$ cat src/rtl/ex_pkg.sv
// Shared types, opcode/exception constants and the squash helper for the EX/MEM stage register.
package ex_pkg;
    localparam int EX_WORD_W = 32;
    localparam int EX_ADDR_W = 30;
    localparam int EX_REG_W  = 5;

    localparam logic [1:0] MEM_OP_NOP = 2'd0;
    localparam logic [1:0] MEM_OP_LDW = 2'd1;
    localparam logic [1:0] MEM_OP_STW = 2'd2;

    localparam logic [1:0] CTRL_OP_NOP  = 2'd0;
    localparam logic [1:0] CTRL_OP_WRCR = 2'd1;
    localparam logic [1:0] CTRL_OP_EXRT = 2'd2;

    localparam logic [2:0] ISA_EXP_NO_EXP     = 3'd0;
    localparam logic [2:0] ISA_EXP_EXT_INT    = 3'd1;
    localparam logic [2:0] ISA_EXP_UNDEF_INSN = 3'd2;
    localparam logic [2:0] ISA_EXP_OVERFLOW   = 3'd3;
    localparam logic [2:0] ISA_EXP_TRAP       = 3'd5;

    typedef struct packed {
        logic [EX_ADDR_W-1:0] pc;
        logic                 br_flag;
        logic [1:0]           mem_op;
        logic [EX_WORD_W-1:0] mem_wr_data;
        logic [1:0]           ctrl_op;
        logic [EX_REG_W-1:0]  dst_addr;
        logic                 gpr_we_;
        logic [2:0]           exp_code;
    } ex_info_t;

    typedef enum logic [1:0] {
        OCC_EMPTY = 2'd0,
        OCC_ONE   = 2'd1,
        OCC_FULL  = 2'd2
    } occ_t;

    localparam ex_info_t EX_INFO_RST = '{
        pc:          '0,
        br_flag:     1'b0,
        mem_op:      MEM_OP_NOP,
        mem_wr_data: '0,
        ctrl_op:     CTRL_OP_NOP,
        dst_addr:    '0,
        gpr_we_:     1'b1,
        exp_code:    ISA_EXP_NO_EXP
    };

    // A squashed beat keeps only its pc/br_flag so the exception handler can locate it.
    function automatic ex_info_t ex_squash(input ex_info_t info, input logic [2:0] code);
        ex_info_t s;
        s          = EX_INFO_RST;
        s.pc       = info.pc;
        s.br_flag  = info.br_flag;
        s.exp_code = code;
        return s;
    endfunction
endpackage

$ cat src/rtl/ex_exc_tag.sv
// Combinational exception tagger: prioritises int_detect over alu_of over the incoming exp_code.
module ex_exc_tag
    import ex_pkg::*;
#(
    parameter int WORD_W = EX_WORD_W
) (
    input  logic              int_detect,
    input  logic              alu_of,
    input  ex_info_t          info,
    input  logic [WORD_W-1:0] alu_out,
    output ex_info_t          tag_info,
    output logic [WORD_W-1:0] tag_data,
    output logic              is_exc
);
    always_comb begin
        tag_info = info;
        tag_data = alu_out;
        is_exc   = 1'b0;
        if (int_detect) begin
            tag_info = ex_squash(info, ISA_EXP_EXT_INT);
            tag_data = '0;
            is_exc   = 1'b1;
        end else if (alu_of) begin
            tag_info = ex_squash(info, ISA_EXP_OVERFLOW);
            tag_data = '0;
            is_exc   = 1'b1;
        end
    end
endmodule

$ cat src/rtl/ex_mem_skid_reg.sv
// EX/MEM pipeline register with optional skid entry (macro EX_MEM_SKID_REG_SKID_EN) and exception counter.
module ex_mem_skid_reg
    import ex_pkg::*;
#(
    parameter int WORD_W = 32,
    parameter int ADDR_W = 30,
    parameter int INFO_W = $bits(ex_info_t)
) (
    input  logic              clk,
    input  logic              reset,
    input  logic              flush,
    input  logic              int_detect,
    input  logic              alu_of,
    input  logic [WORD_W-1:0] alu_out,
    input  logic              in_valid,
    output logic              in_ready,
    input  logic [INFO_W-1:0] in_info,
    output logic              out_valid,
    input  logic              out_ready,
    output logic [INFO_W-1:0] out_info,
    output logic [WORD_W-1:0] out_data,
    output logic [15:0]       exc_cnt
);
    localparam int PC_SHIFT = (ADDR_W >= EX_ADDR_W) ? 0 : EX_ADDR_W - ADDR_W;
    localparam logic [EX_ADDR_W-1:0] PC_MASK = {EX_ADDR_W{1'b1}} >> PC_SHIFT;

    ex_info_t          tag_in;
    ex_info_t          tag_info;
    ex_info_t          head_info;
    logic [WORD_W-1:0] tag_data;
    logic [WORD_W-1:0] head_data;
    logic              is_exc;
    logic              accept;
    logic              pop;
    logic              load_in;
    occ_t              state;
    occ_t              state_n;

    always_comb begin
        tag_in    = ex_info_t'(in_info);
        tag_in.pc = tag_in.pc & PC_MASK;
    end

    ex_exc_tag #(.WORD_W(WORD_W)) u_tag (
        .int_detect (int_detect),
        .alu_of     (alu_of),
        .info       (tag_in),
        .alu_out    (alu_out),
        .tag_info   (tag_info),
        .tag_data   (tag_data),
        .is_exc     (is_exc)
    );

    assign accept    = in_valid && in_ready && !flush;
    assign pop       = out_valid && out_ready;
    assign out_valid = (state != OCC_EMPTY);
    assign out_info  = head_info;
    assign out_data  = head_data;

`ifdef EX_MEM_SKID_REG_SKID_EN
    ex_info_t          skid_info;
    logic [WORD_W-1:0] skid_data;
    logic              load_skid;
    logic              load_from_skid;

    always_comb begin
        state_n        = state;
        load_in        = 1'b0;
        load_skid      = 1'b0;
        load_from_skid = 1'b0;
        if (flush) begin
            state_n = OCC_EMPTY;
        end else begin
            case (state)
                OCC_EMPTY: if (accept) begin
                    state_n = OCC_ONE;
                    load_in = 1'b1;
                end
                OCC_ONE: if (accept && pop) begin
                    load_in = 1'b1;
                end else if (pop) begin
                    state_n = OCC_EMPTY;
                end else if (accept) begin
                    state_n   = OCC_FULL;
                    load_skid = 1'b1;
                end
                OCC_FULL: if (pop) begin
                    state_n        = OCC_ONE;
                    load_from_skid = 1'b1;
                end
                default: state_n = OCC_EMPTY;
            endcase
        end
    end

    // in_ready is a flop so out_ready never reaches upstream combinationally.
    always_ff @(posedge clk or posedge reset) begin
        if (reset) in_ready <= 1'b1;
        else       in_ready <= (state_n != OCC_FULL);
    end

    always_ff @(posedge clk) begin
        if (load_skid) begin
            skid_info <= tag_info;
            skid_data <= tag_data;
        end
    end

    always_ff @(posedge clk or posedge reset) begin
        if (reset) begin
            state     <= OCC_EMPTY;
            head_info <= EX_INFO_RST;
            head_data <= '0;
        end else begin
            state <= state_n;
            if (load_in) begin
                head_info <= tag_info;
                head_data <= tag_data;
            end else if (load_from_skid) begin
                head_info <= skid_info;
                head_data <= skid_data;
            end
        end
    end
`else
    // Single entry: an accept while occupied always coincides with a pop.
    always_comb begin
        state_n = state;
        load_in = 1'b0;
        if (flush) begin
            state_n = OCC_EMPTY;
        end else begin
            case (state)
                OCC_EMPTY: if (accept) begin
                    state_n = OCC_ONE;
                    load_in = 1'b1;
                end
                OCC_ONE: if (accept) begin
                    load_in = 1'b1;
                end else if (pop) begin
                    state_n = OCC_EMPTY;
                end
                default: state_n = OCC_EMPTY;
            endcase
        end
    end

    assign in_ready = !out_valid || out_ready;

    always_ff @(posedge clk or posedge reset) begin
        if (reset) begin
            state     <= OCC_EMPTY;
            head_info <= EX_INFO_RST;
            head_data <= '0;
        end else begin
            state <= state_n;
            if (load_in) begin
                head_info <= tag_info;
                head_data <= tag_data;
            end
        end
    end
`endif

    always_ff @(posedge clk or posedge reset) begin
        if (reset)                                   exc_cnt <= '0;
        else if (accept && is_exc && exc_cnt != '1)  exc_cnt <= exc_cnt + 16'd1;
    end
endmodule

$ cat config.mk
export PLATFORM = asap7
export DESIGN_NAME = ex_mem_skid_reg
export DESIGN_NICKNAME = d
export VERILOG_FILES = /design/src/rtl/ex_pkg.sv /design/src/rtl/ex_exc_tag.sv /design/src/rtl/ex_mem_skid_reg.sv
export SDC_FILE = /design/constraint.sdc
export NUM_CORES = 1
export LEC_CHECK = 0
export ABC_CLOCK_PERIOD_IN_PS = 470
export BUFFER_PORTS_ARGS = -buffer_cell BUFx2_ASAP7_75t_R
export CELL_PAD_IN_SITES_DETAIL_PLACEMENT = 1
export CELL_PAD_IN_SITES_GLOBAL_PLACEMENT = 1
export CORE_UTILIZATION = 35
export CORNER = BC
export DETAILED_ROUTE_END_ITERATION = 16
export PLACE_DENSITY_LB_ADDON = 0.1
export SLEW_MARGIN = 40
export SYNTH_ARGS = -nofsm -noshare
export SYNTH_HDL_FRONTEND = slang
export SYNTH_SLANG_ARGS = --single-unit
$ cat constraint.sdc
# times in ps, capacitances in fF
create_clock -name clk -period 470 [get_ports clk]
set_input_delay 141 -clock clk [delete_from_list [all_inputs] [get_ports clk]]
set_output_delay 141 -clock clk [all_outputs]
set_load 5 [all_outputs]
Word level (Yosys, flattened, before mapping)

Index checks and enable logic that the tools add are counted.

Bits in registers: 126
Input port bits: 115

Add/subtract/negate cells: 1
Equal/unequal tests: 5
Muxes and demuxes: 14
Reduce and logical (&&, ||, !) cells: 12

Operator list:

| operator                                                              | count |
|---|---|
| 45-bit 2-to-1 mux                                                     | 2 |
| 32-bit 2-to-1 mux                                                     | 2 |
| 16-bit by 1-bit adder with 16-bit output, second input constant       | 1 |
| 16-bit inequality test, second input constant                         | 1 |
| 3-bit inequality test, second input constant                          | 3 |
| 2-bit 2-to-1 mux                                                      | 4 |
| 1-bit logical AND                                                     | 5 |
| 1-bit 2-to-1 mux                                                      | 5 |
| 2-bit case mux with 2 select lines                                    | 1 |
| 3-bit AND reduction                                                   | 1 |
| 2-bit by 1-bit equality test with 1-bit output, second input constant | 1 |
| 1-bit zero test                                                       | 2 |
| 2-bit zero test                                                       | 1 |
| 2-bit nonzero test                                                    | 1 |
| 2-bit OR reduction                                                    | 1 |
| 1-bit logical OR                                                      | 1 |

Logic depth before layout (Yosys ltp)

Gate-level depths: netlist (run 1).

Word-level depth: 8
Gate-level depth with buffers: 6

Cells and area by module

Synthesis (run 1) repeated with hierarchy kept, for this count alone.

Cells, all modules: 670
Area, all modules: 95.557 sq um

By module, submodules not included:

| module          | instances | cells an instance | area an instance (sq um) | seq. area each (sq um) |
|---|---|---|---|---|
| ex_mem_skid_reg | 1         | 551               | 81.677                   | 47.385 |
| ex_exc_tag      | 1         | 119               | 13.880                   | 0.000 |

Worst setup path after synthesis (run 1)

OpenSTA, ideal clock, no wires.

Path type: input to output
Start: in out_ready
End: out in_ready
Data arrival time: 171.2 ps
Required time: 329.0 ps
Slack: 157.8 ps
Stages: 2
Cell sequence: NOR2x1 -> INVx1

Longest elaborated chain between the ends: 1

Ends and longest elaborated chain:

| element          | RTL line               | RTL |
|---|---|---|
| from (decl)      | ex_mem_skid_reg.sv:19  | `input logic out_ready,` |
| 1-bit logical OR | ex_mem_skid_reg.sv:148 | `assign in_ready = !out_valid \|\| out_ready;` |
| to (decl)        | ex_mem_skid_reg.sv:16  | `output logic in_ready,` |

No other way between the ends.

Final worst setup path (run 1)

Same ends and word-level chain as after synthesis.

==> results of run 1 <==
==> cells by family after synthesis <==
family / count (synthesis) / synth area share, %
flops: 125 / 58.1
xor+xnor: 13 / 2.66
other cells: 1 / 0.0536
compound gates: 114 / 13.0
buf+inv: 165 / 10.1
simple gates: 143 / 16.1
==> worst max path at each step <==
| stage | endpoint | cells past startpoint | from |
|---|---|---|---|
| after floorplan | out_info[3] | 1 | reset |
| after CTS | in_ready | 4 | out_ready |
| after global placement | in_ready | 4 | out_ready |
| final | in_ready | 4 | out_ready |
| after detailed placement | in_ready | 4 | out_ready |
| after global routing | in_ready | 4 | out_ready |
==> flip-flops by register name, indices dropped and copies added, names as in the netlist <==
register / cells
exc_cnt: 16
out_data: 32
out_info: 76
state: 1
==> through the flow <==
stage	setup WS, ps	std cells	hold WS [ps]	power (mW)
2_1_floorplan	3.49	685	37.7	0.622
3_3_place_gp	134	1010	40.4	0.717
3_5_place_dp	133	1010	40.8	0.720
4_1_cts	133	1042	41.3	1.20
5_1_grt	131	1045	42.6	1.22
6_report	133	1045	40.1	1.19
==> critical path: stages <==
cell	delay, ps
BUFx2	12
NOR2x1	12
INVx1	10
BUFx2	20
==> report_power, final <==
part / total (mW) / leakage, nW / switching [mW] / internal [mW]
Clock: 0.474 / 5.12 / 0.170 / 0.303
Combinational: 0.324 / 37.4 / 0.193 / 0.131
Sequential: 0.391 / 13.8 / 0.0287 / 0.362
==> per-layer routing <==
layer | up-vias | routed length, um | GRT usage [%]
M7 | - | 0 | 0
M6 | 0 | 0 | 0
M5 | 2 | 123 | 3.42
M4 | 134 | 235 | 4.32
M3 | 426 | 987 | 16.8
M2 | 3530 | 846 | 19.8
M1 | 2354 | - | -
==> area by class of cell <==
cell class,instances,area [um2]
Multi-Input combinational cell,270,25.9
Sequential cell,125,47.4
Tie cell,125,5.47
Clock inverter,6,0.510
Fill cell,1615,118
Inverter,132,5.80
Tap cell,112,3.27
Timing Repair Buffer,249,19.1
Clock buffer,26,5.03
==> synthesized netlist by cell type (all sizes together) <==
cell type,n
OR5,4
OR2,35
AO21,75
INV,132
BUF,33
AND2,1
OR3,8
OAI21,2
OA21,35
XNOR2,13
AND3,75
DFFASRHQN,125
NOR3,1
AND4,2
OR4,12
NOR2,4
OA211,2
TIEHI,1
AND5,1
==> cell usage in the layout (no fill, tap or decap), types with 6 or more instances in the layout <==
cell type	Yosys	routed
XNOR2x2	7	7
AO21x1	75	75
TIEHIx1	1	125
OR2x2	35	35
OA21x2	35	35
OR4x1	9	9
AND3x1	75	75
XNOR2x1	6	6
DFFASRHQNx1	125	125
INVx1	132	131
BUFx10	0	16
BUFx2	32	242
==> results.yml, run 1 <==
clock_tree:
  postCtsSetupRepairBufs: 0
  worst_skew_pair.late_latency_ps: 63
  clk_path_buf_depth: 2
  cts_tree: "built"
  postCtsHoldBufs: 0
  cts_root_buffer: "BUFx4"
  clkSinkCount: 125
  cts.reportedPaths.clkPinSlew_ps: 12
  htreeDepth: 4
  numCtsBuffers: 17
  post_cts_resized: 0
floorplanning:
  io_pins: 241
  core_area_um2: 230
  initial_core_util_pct: 35.4
  die-area_um2: 298
  die_h_um: 17.3
  row_count: 56
  die_x_um: 17.3
detailed_routing:
  drt_iter0_markers: 124
  drt-pass1-iter-count: 4
  wl_um: 2190
  drc: 0
  routed_via_density: 6.17
  num_vias: 6446
  ant_nets: 0
  wl_per_cell_um: 2.10
sta:
  drv_slew: 0
  grt_setup_unrepaired: "false"
  min_period_ps: 337
  worstMarginPinSlew_ps: 148
  fmax_mhz: 2970
  clock_skew_ps: 4.70
  final.period_utilization_pct: 71.7
  fin_setup_tns_ps: 0
  finalHoldViolations: 0
  relSlewSlack_pct: 53.7
  setup_violations: 0
critical_path:
  endpoint_kind: "output pin"
  r2r_end: "out_data[15]"
  r2r_cells: 4
  crit_type: "input port to output pin"
  start_kind: "input port"
  timing.rr.start: "state[0]"
  rrSetupSlack_ps: 226
  crit_path_max_fanout: 4
  worstPathArrival_ps: 196
  crit_required_ps: 329
cells_and_area:
  antenna_cells: 0
  finalNetCount: 1035
  fin_util_pct: 48.9
  final_area_um2: 112
  syn_to_final_growth_pct: 37.9
  drive_above_1_share_pct: 39.7
yosys:
  synth_cell_types: 23
  syn_avg_cell_area_um2: 0.145
  synth_top_cell_by_area: "DFFASRHQNx1"
  synth-seq-cells: 125
  seq_area_frac_synth_pct: 58.1
  syn_inst: 561
  syn_area_um2: 81.6
  synth.top_cells.by_area: "DFFASRHQNx1, AND3x1, AO21x1, INVx1, OA21x2"
  synth_top_area_share_pct: 58.1
  yosysWarnings: 1
min_path:
  min_delay_path_depth: 1
  hp-class: "flop to flop"
  hold_end: "exc_cnt[15]"
  worstHoldStart: "exc_cnt[15]"
power_and_ir_drop:
  p_leak_nw: 56.4
  powerDensity_mw_per_mm2: 10600
  ir_drop_v: 0.00266
placed_design:
  numPortBuffers: 240
  place_congestion: 0.541
  hpwl_um: 1620
  place_area_um2: 106
global_route:
  grt_max_degree: 79
  grt_overflow: 0
  grt.total_usage_pct: 8.96
  grt_first_pass_wirelength_um: 3410
  first_global_vias: 6360
job:
  maxCapViolCount: 0
run_status:
  outcome: "finished clean"
No activity file was read; power rests on OpenSTA's default activity.
==> run 2: changes to the inputs <==
Settings changed: ABC_CLOCK_PERIOD_IN_PS 470 to 300.
Clock period 470 ps to 300 ps, I/O delays scaled along.
==> run 2 against run 1 <==
Against the previous run: die area did not move; combinational power rose by 56%; sequential share of layout area rose by 0.19 points; power rose by 51%; worst hold slack barely moved; core utilization fell by 0.22 points; non-clock buffer count did not move; global-route usage fell by 0.078 points; critical path type is now flop to output pin.
==> results.yml, run 2 (synthesized netlist as in run 1, its figures left out) <==
critical_path:
  crit_type: "flop to output pin"
  crit_family: "flip-flops"
  worst_path_max_delay_cell: "DFFASRHQNx1"
  worstPathArrival_ps: 161
  crit_required_ps: 210
  start_kind: "flop"
  cp_cell_sequence: "NOR2x1 -> INVx1 -> BUFx2"
  critPathBufInv: 2
  endpoint_kind: "output pin"
  cpPeakStageDelay_ps: 49
  crit_path_max_fanout: 4
placed_design:
  place_congestion: 0.541
  hpwl_um: 1640
  dp_slack_ps: 41.5
  numPortBuffers: 240
  place_area_um2: 107
  place_inst: 1013
sta:
  grt_setup_unrepaired: "false"
  fmax_mhz: 3990
  clock_skew_ps: 3.96
  worstMarginPinSlew_ps: 204
  drv_slew: 0
  fin_ws_ps: 49.5
  finalHoldViolations: 0
  min_period_ps: 251
  setup_violations: 0
  relSlewSlack_pct: 36.3
  fin_setup_tns_ps: 0
  whs_ps: 40.1
  final.period_utilization_pct: 83.5
cells_and_area:
  syn_to_final_growth_pct: 37.3
  fin_util_pct: 48.6
  n_fill_cell: 1607
  finalNetCount: 1035
  final_cell_mix: "BUFx2, INVx1, DFFASRHQNx1, TIEHIx1"
  stdcell_count: 1045
  final_common_cell: "BUFx2"
  multiInputGateArea_um2: 25.9
  seqCellArea_um2: 47.4
  antenna_cells: 0
  largest_register_ffs: 76
  final_area_um2: 112
  drive_above_1_share_pct: 39.7
global_route:
  grt_first_pass_wirelength_um: 3390
  first_global_vias: 6412
  grt.total_usage_pct: 8.88
  grt_overflow: 0
  grt_max_degree: 75
clock_tree:
  postCtsHoldBufs: 0
  post_cts_resized: 0
  clk_path_buf_depth: 2
  htreeDepth: 4
  postCtsSetupRepairBufs: 0
  clkSinkCount: 125
  cts_tree: "built"
  cts.reportedPaths.clkPinSlew_ps: 13
  cts_root_buffer: "BUFx4"
  worst_skew_pair.late_latency_ps: 61
  numCtsBuffers: 17
power_and_ir_drop:
  ir_drop_v: 0.00484
  p_leak_nw: 55.5
  powerDensity_mw_per_mm2: 16100
  power.total_mw: 1.80
detailed_routing:
  drt_iter0_markers: 104
  wl_per_cell_um: 2.10
  drt-pass1-iter-count: 3
  wl_m4_um: 246
  drc: 0
  wl_m2_um: 823
  top_layer_used: "M5"
  wl_m3_um: 1010
  ant_nets: 0
  routed_via_density: 6.16
  wl_um: 2200
  num_vias: 6432
floorplanning:
  initial_core_util_pct: 35.4
  die-area_um2: 298
  die_h_um: 17.3
  core_area_um2: 230
  row_count: 56
  die_x_um: 17.3
  io_pins: 241
min_path:
  hp-class: "flop to flop"
run_status:
  outcome: "finished clean"
job:
  maxCapViolCount: 0
==> run 2: cell types whose count changed in the layout (fill, tap and decap cells not counted) <==
cell,change
CKINVDCx5p33,+2
INVx4,+1
BUFx8,-1
BUFx6f,+5
BUFx16f,-3
BUFx2,-2
BUFx12,-4
INVx3,-1
BUFx3,-2
INVx5,+5
==> run 2: worst paths after layout <==
| kind | from | end | slack [ps] | cells past startpoint |
|---|---|---|---|---|
| setup / recovery | state[0] | in_ready | 49 | 3 |
| hold / removal | exc_cnt[15] | exc_cnt[15] | 40 | 1 |
| setup reg to reg | exc_cnt[0] | exc_cnt[10] | 75 | 4 |
| hold reg to reg | exc_cnt[15] | exc_cnt[15] | 40 | 1 |
| max in group asynchronous | reset | out_info[11] | 184 | 3 |
| min in group asynchronous | reset | out_info[68] | 42 | 2 |
==> run 2: worst reg2reg max path, stage delays in order (launching register included) <==
cell,delay (ps)
DFFASRHQNx1,51
OR4x1,35
OR5x1,61
OR5x1,42
XNOR2x2,22
==> run 2: metal layers <==
metal | track usage, % | up-vias
M7 | 0 | -
M6 | 0 | 0
M5 | 3.09 | 0
M4 | 4.47 | 130
M3 | 16.8 | 457
M2 | 19.6 | 3489
M1 | - | 2356
==> run 2: final cells by class <==
class | instances | area share (%)
repair buffers | 249 | 16.7
clock buffers | 19 | 3.37
clock inverters | 13 | 1.50
tie cells | 125 | 4.88
well taps | 112 | 2.92
multi-input cells | 270 | 23.2
inverters | 132 | 5.18
flip-flops and latches | 125 | 42.3
==> run 2: power by group <==
| part | switching, mW | total (mW) | internal (mW) |
|---|---|---|---|
| combinational | 0.304 | 0.506 | 0.202 |
| clock | 0.299 | 0.681 | 0.382 |
| sequential | 0.0445 | 0.611 | 0.567 |
==> run 3: changes to the inputs <==
Settings changed: ABC_CLOCK_PERIOD_IN_PS 300 to 220.
Clock period 300 ps to 220 ps, I/O delays scaled along.
==> run 3 against run 2 <==
Against the previous run: die area stayed put; cell area up 2.1%; final cell count grew 2.5%; critical endpoint unchanged; largest cell class unchanged.
==> results.yml, run 3 (synthesized netlist as in run 1, its figures left out) <==
cells_and_area:
  final_cell_mix: "BUFx2, INVx1, DFFASRHQNx1, TIEHIx1"
  finalNetCount: 1061
  seqCellArea_um2: 47.4
  largest_register_ffs: 76
  multiInputGateArea_um2: 25.9
  antenna_cells: 0
  drive_above_1_share_pct: 41.7
  final_common_cell: "BUFx2"
  stdcell_count: 1071
  syn_to_final_growth_pct: 40.1
  n_fill_cell: 1616
sta:
  min_period_ps: 216
  fmax_mhz: 4620
  drv_slew: 0
  relSlewSlack_pct: 51.0
  setup_violations: 0
  fin_ws_ps: 3.62
  grt_setup_unrepaired: "true"
  finalHoldViolations: 0
  final.period_utilization_pct: 98.4
  clock_skew_ps: 4.28
  worstMarginPinSlew_ps: 157
  whs_ps: 21.0
  fin_setup_tns_ps: 0
job:
  maxCapViolCount: 0
detailed_routing:
  wl_um: 2150
  drt_iter0_markers: 106
  ant_nets: 0
  wl_per_cell_um: 2.01
  drt-pass1-iter-count: 3
  num_vias: 6506
  routed_via_density: 6.07
  drc: 0
clock_tree:
  htreeDepth: 4
  cts_root_buffer: "BUFx4"
  clk_path_buf_depth: 2
  worst_skew_pair.late_latency_ps: 62
  numCtsBuffers: 17
  postCtsHoldBufs: 0
  cts.reportedPaths.clkPinSlew_ps: 11
  clkSinkCount: 125
  cts_tree: "built"
critical_path:
  crit_type: "flop to output pin"
  worstPathArrival_ps: 150
  crit_required_ps: 154
  endpoint_kind: "output pin"
  crit_path_max_fanout: 4
  start_kind: "flop"
floorplanning:
  die-area_um2: 298
  io_pins: 241
  initial_core_util_pct: 35.4
  core_area_um2: 230
  die_h_um: 17.3
  die_x_um: 17.3
  row_count: 56
global_route:
  grt_max_degree: 75
  first_global_vias: 6406
  grt.total_usage_pct: 8.72
  grt_overflow: 0
  grt_first_pass_wirelength_um: 3310
placed_design:
  place_congestion: 0.533
  hpwl_um: 1670
  numPortBuffers: 240
  dp_slack_ps: 1.63
  place_inst: 1028
min_path:
  hp-class: "input port to asynchronous set/reset pin"
power_and_ir_drop:
  power.total_mw: 2.53
  p_leak_nw: 58.6
  powerDensity_mw_per_mm2: 22200
  ir_drop_v: 0.00586
run_status:
  outcome: "finished clean"
run 3: cell count changes in the layout (fill, tap and decap cells not counted), sizes merged:
cell,previous run,this run
BUF,268,296
CKINVDC,2,0
run 3: final timing paths:
| kind | startpoint | to | slack [ps] | cells after the start |
|---|---|---|---|---|
| worst max-delay path | state[0] | in_ready | 4 | 3 |
| worst min-delay path | reset | out_info[19] | 21 | 2 |
| worst max register to register | exc_cnt[1] | exc_cnt[10] | 6 | 6 |
| worst min register to register | exc_cnt[15] | exc_cnt[15] | 41 | 1 |
| max in group asynchronous | reset | out_info[23] | 133 | 3 |
| min in group clk | in_valid | state[0] | 22 | 2 |
run 3: repair_timing:
action                                  in CTS  in global routing
endpoints found under the setup margin       6                 12
gates resized for setup                      3                  7
pin swaps                                    1                  0
setup buffers                                5                  8
endpoints found under the hold margin        0                  0
run 3: cell type report:
class	instances	area share, %
clock inverter	11	0.855
inverter	132	5.13
sequential	125	41.5
multi-input combinational	270	22.7
timing repair buffer	275	18.6
clock buffer	21	3.66
tap	112	2.86
tie	125	4.78
run 3: critical path: stages (launching register included):
cell and delay (ps):
DFFASRHQNx1 44, NOR2x1 17, INVx1 9, BUFx3 18
run 3: through the flow:
stage               utilization (%)  area, um2
finish                         49.6        114
CTS                            49.3        114
global placement               46.9        108
detailed placement             46.9        108
floorplan                         -       87.1
global route                   49.6        114
run 3: metal layers:
layer  wire [um]  global-route usage [%]  up-vias
M7             0                       0        -
M6             0                       0        0
M5           104                    3.05        0
M4           237                    4.39      136
M3           976                    16.4      421
M2           835                    19.3     3543
M1             -                       -     2406
run 3: report_power, final:
group          leakage [nW]  internal [mW]  switching [mW]  total (mW)
clock                  4.70          0.560           0.383       0.943
sequential             13.8          0.773          0.0463       0.820
combinational          40.1          0.326           0.445       0.772
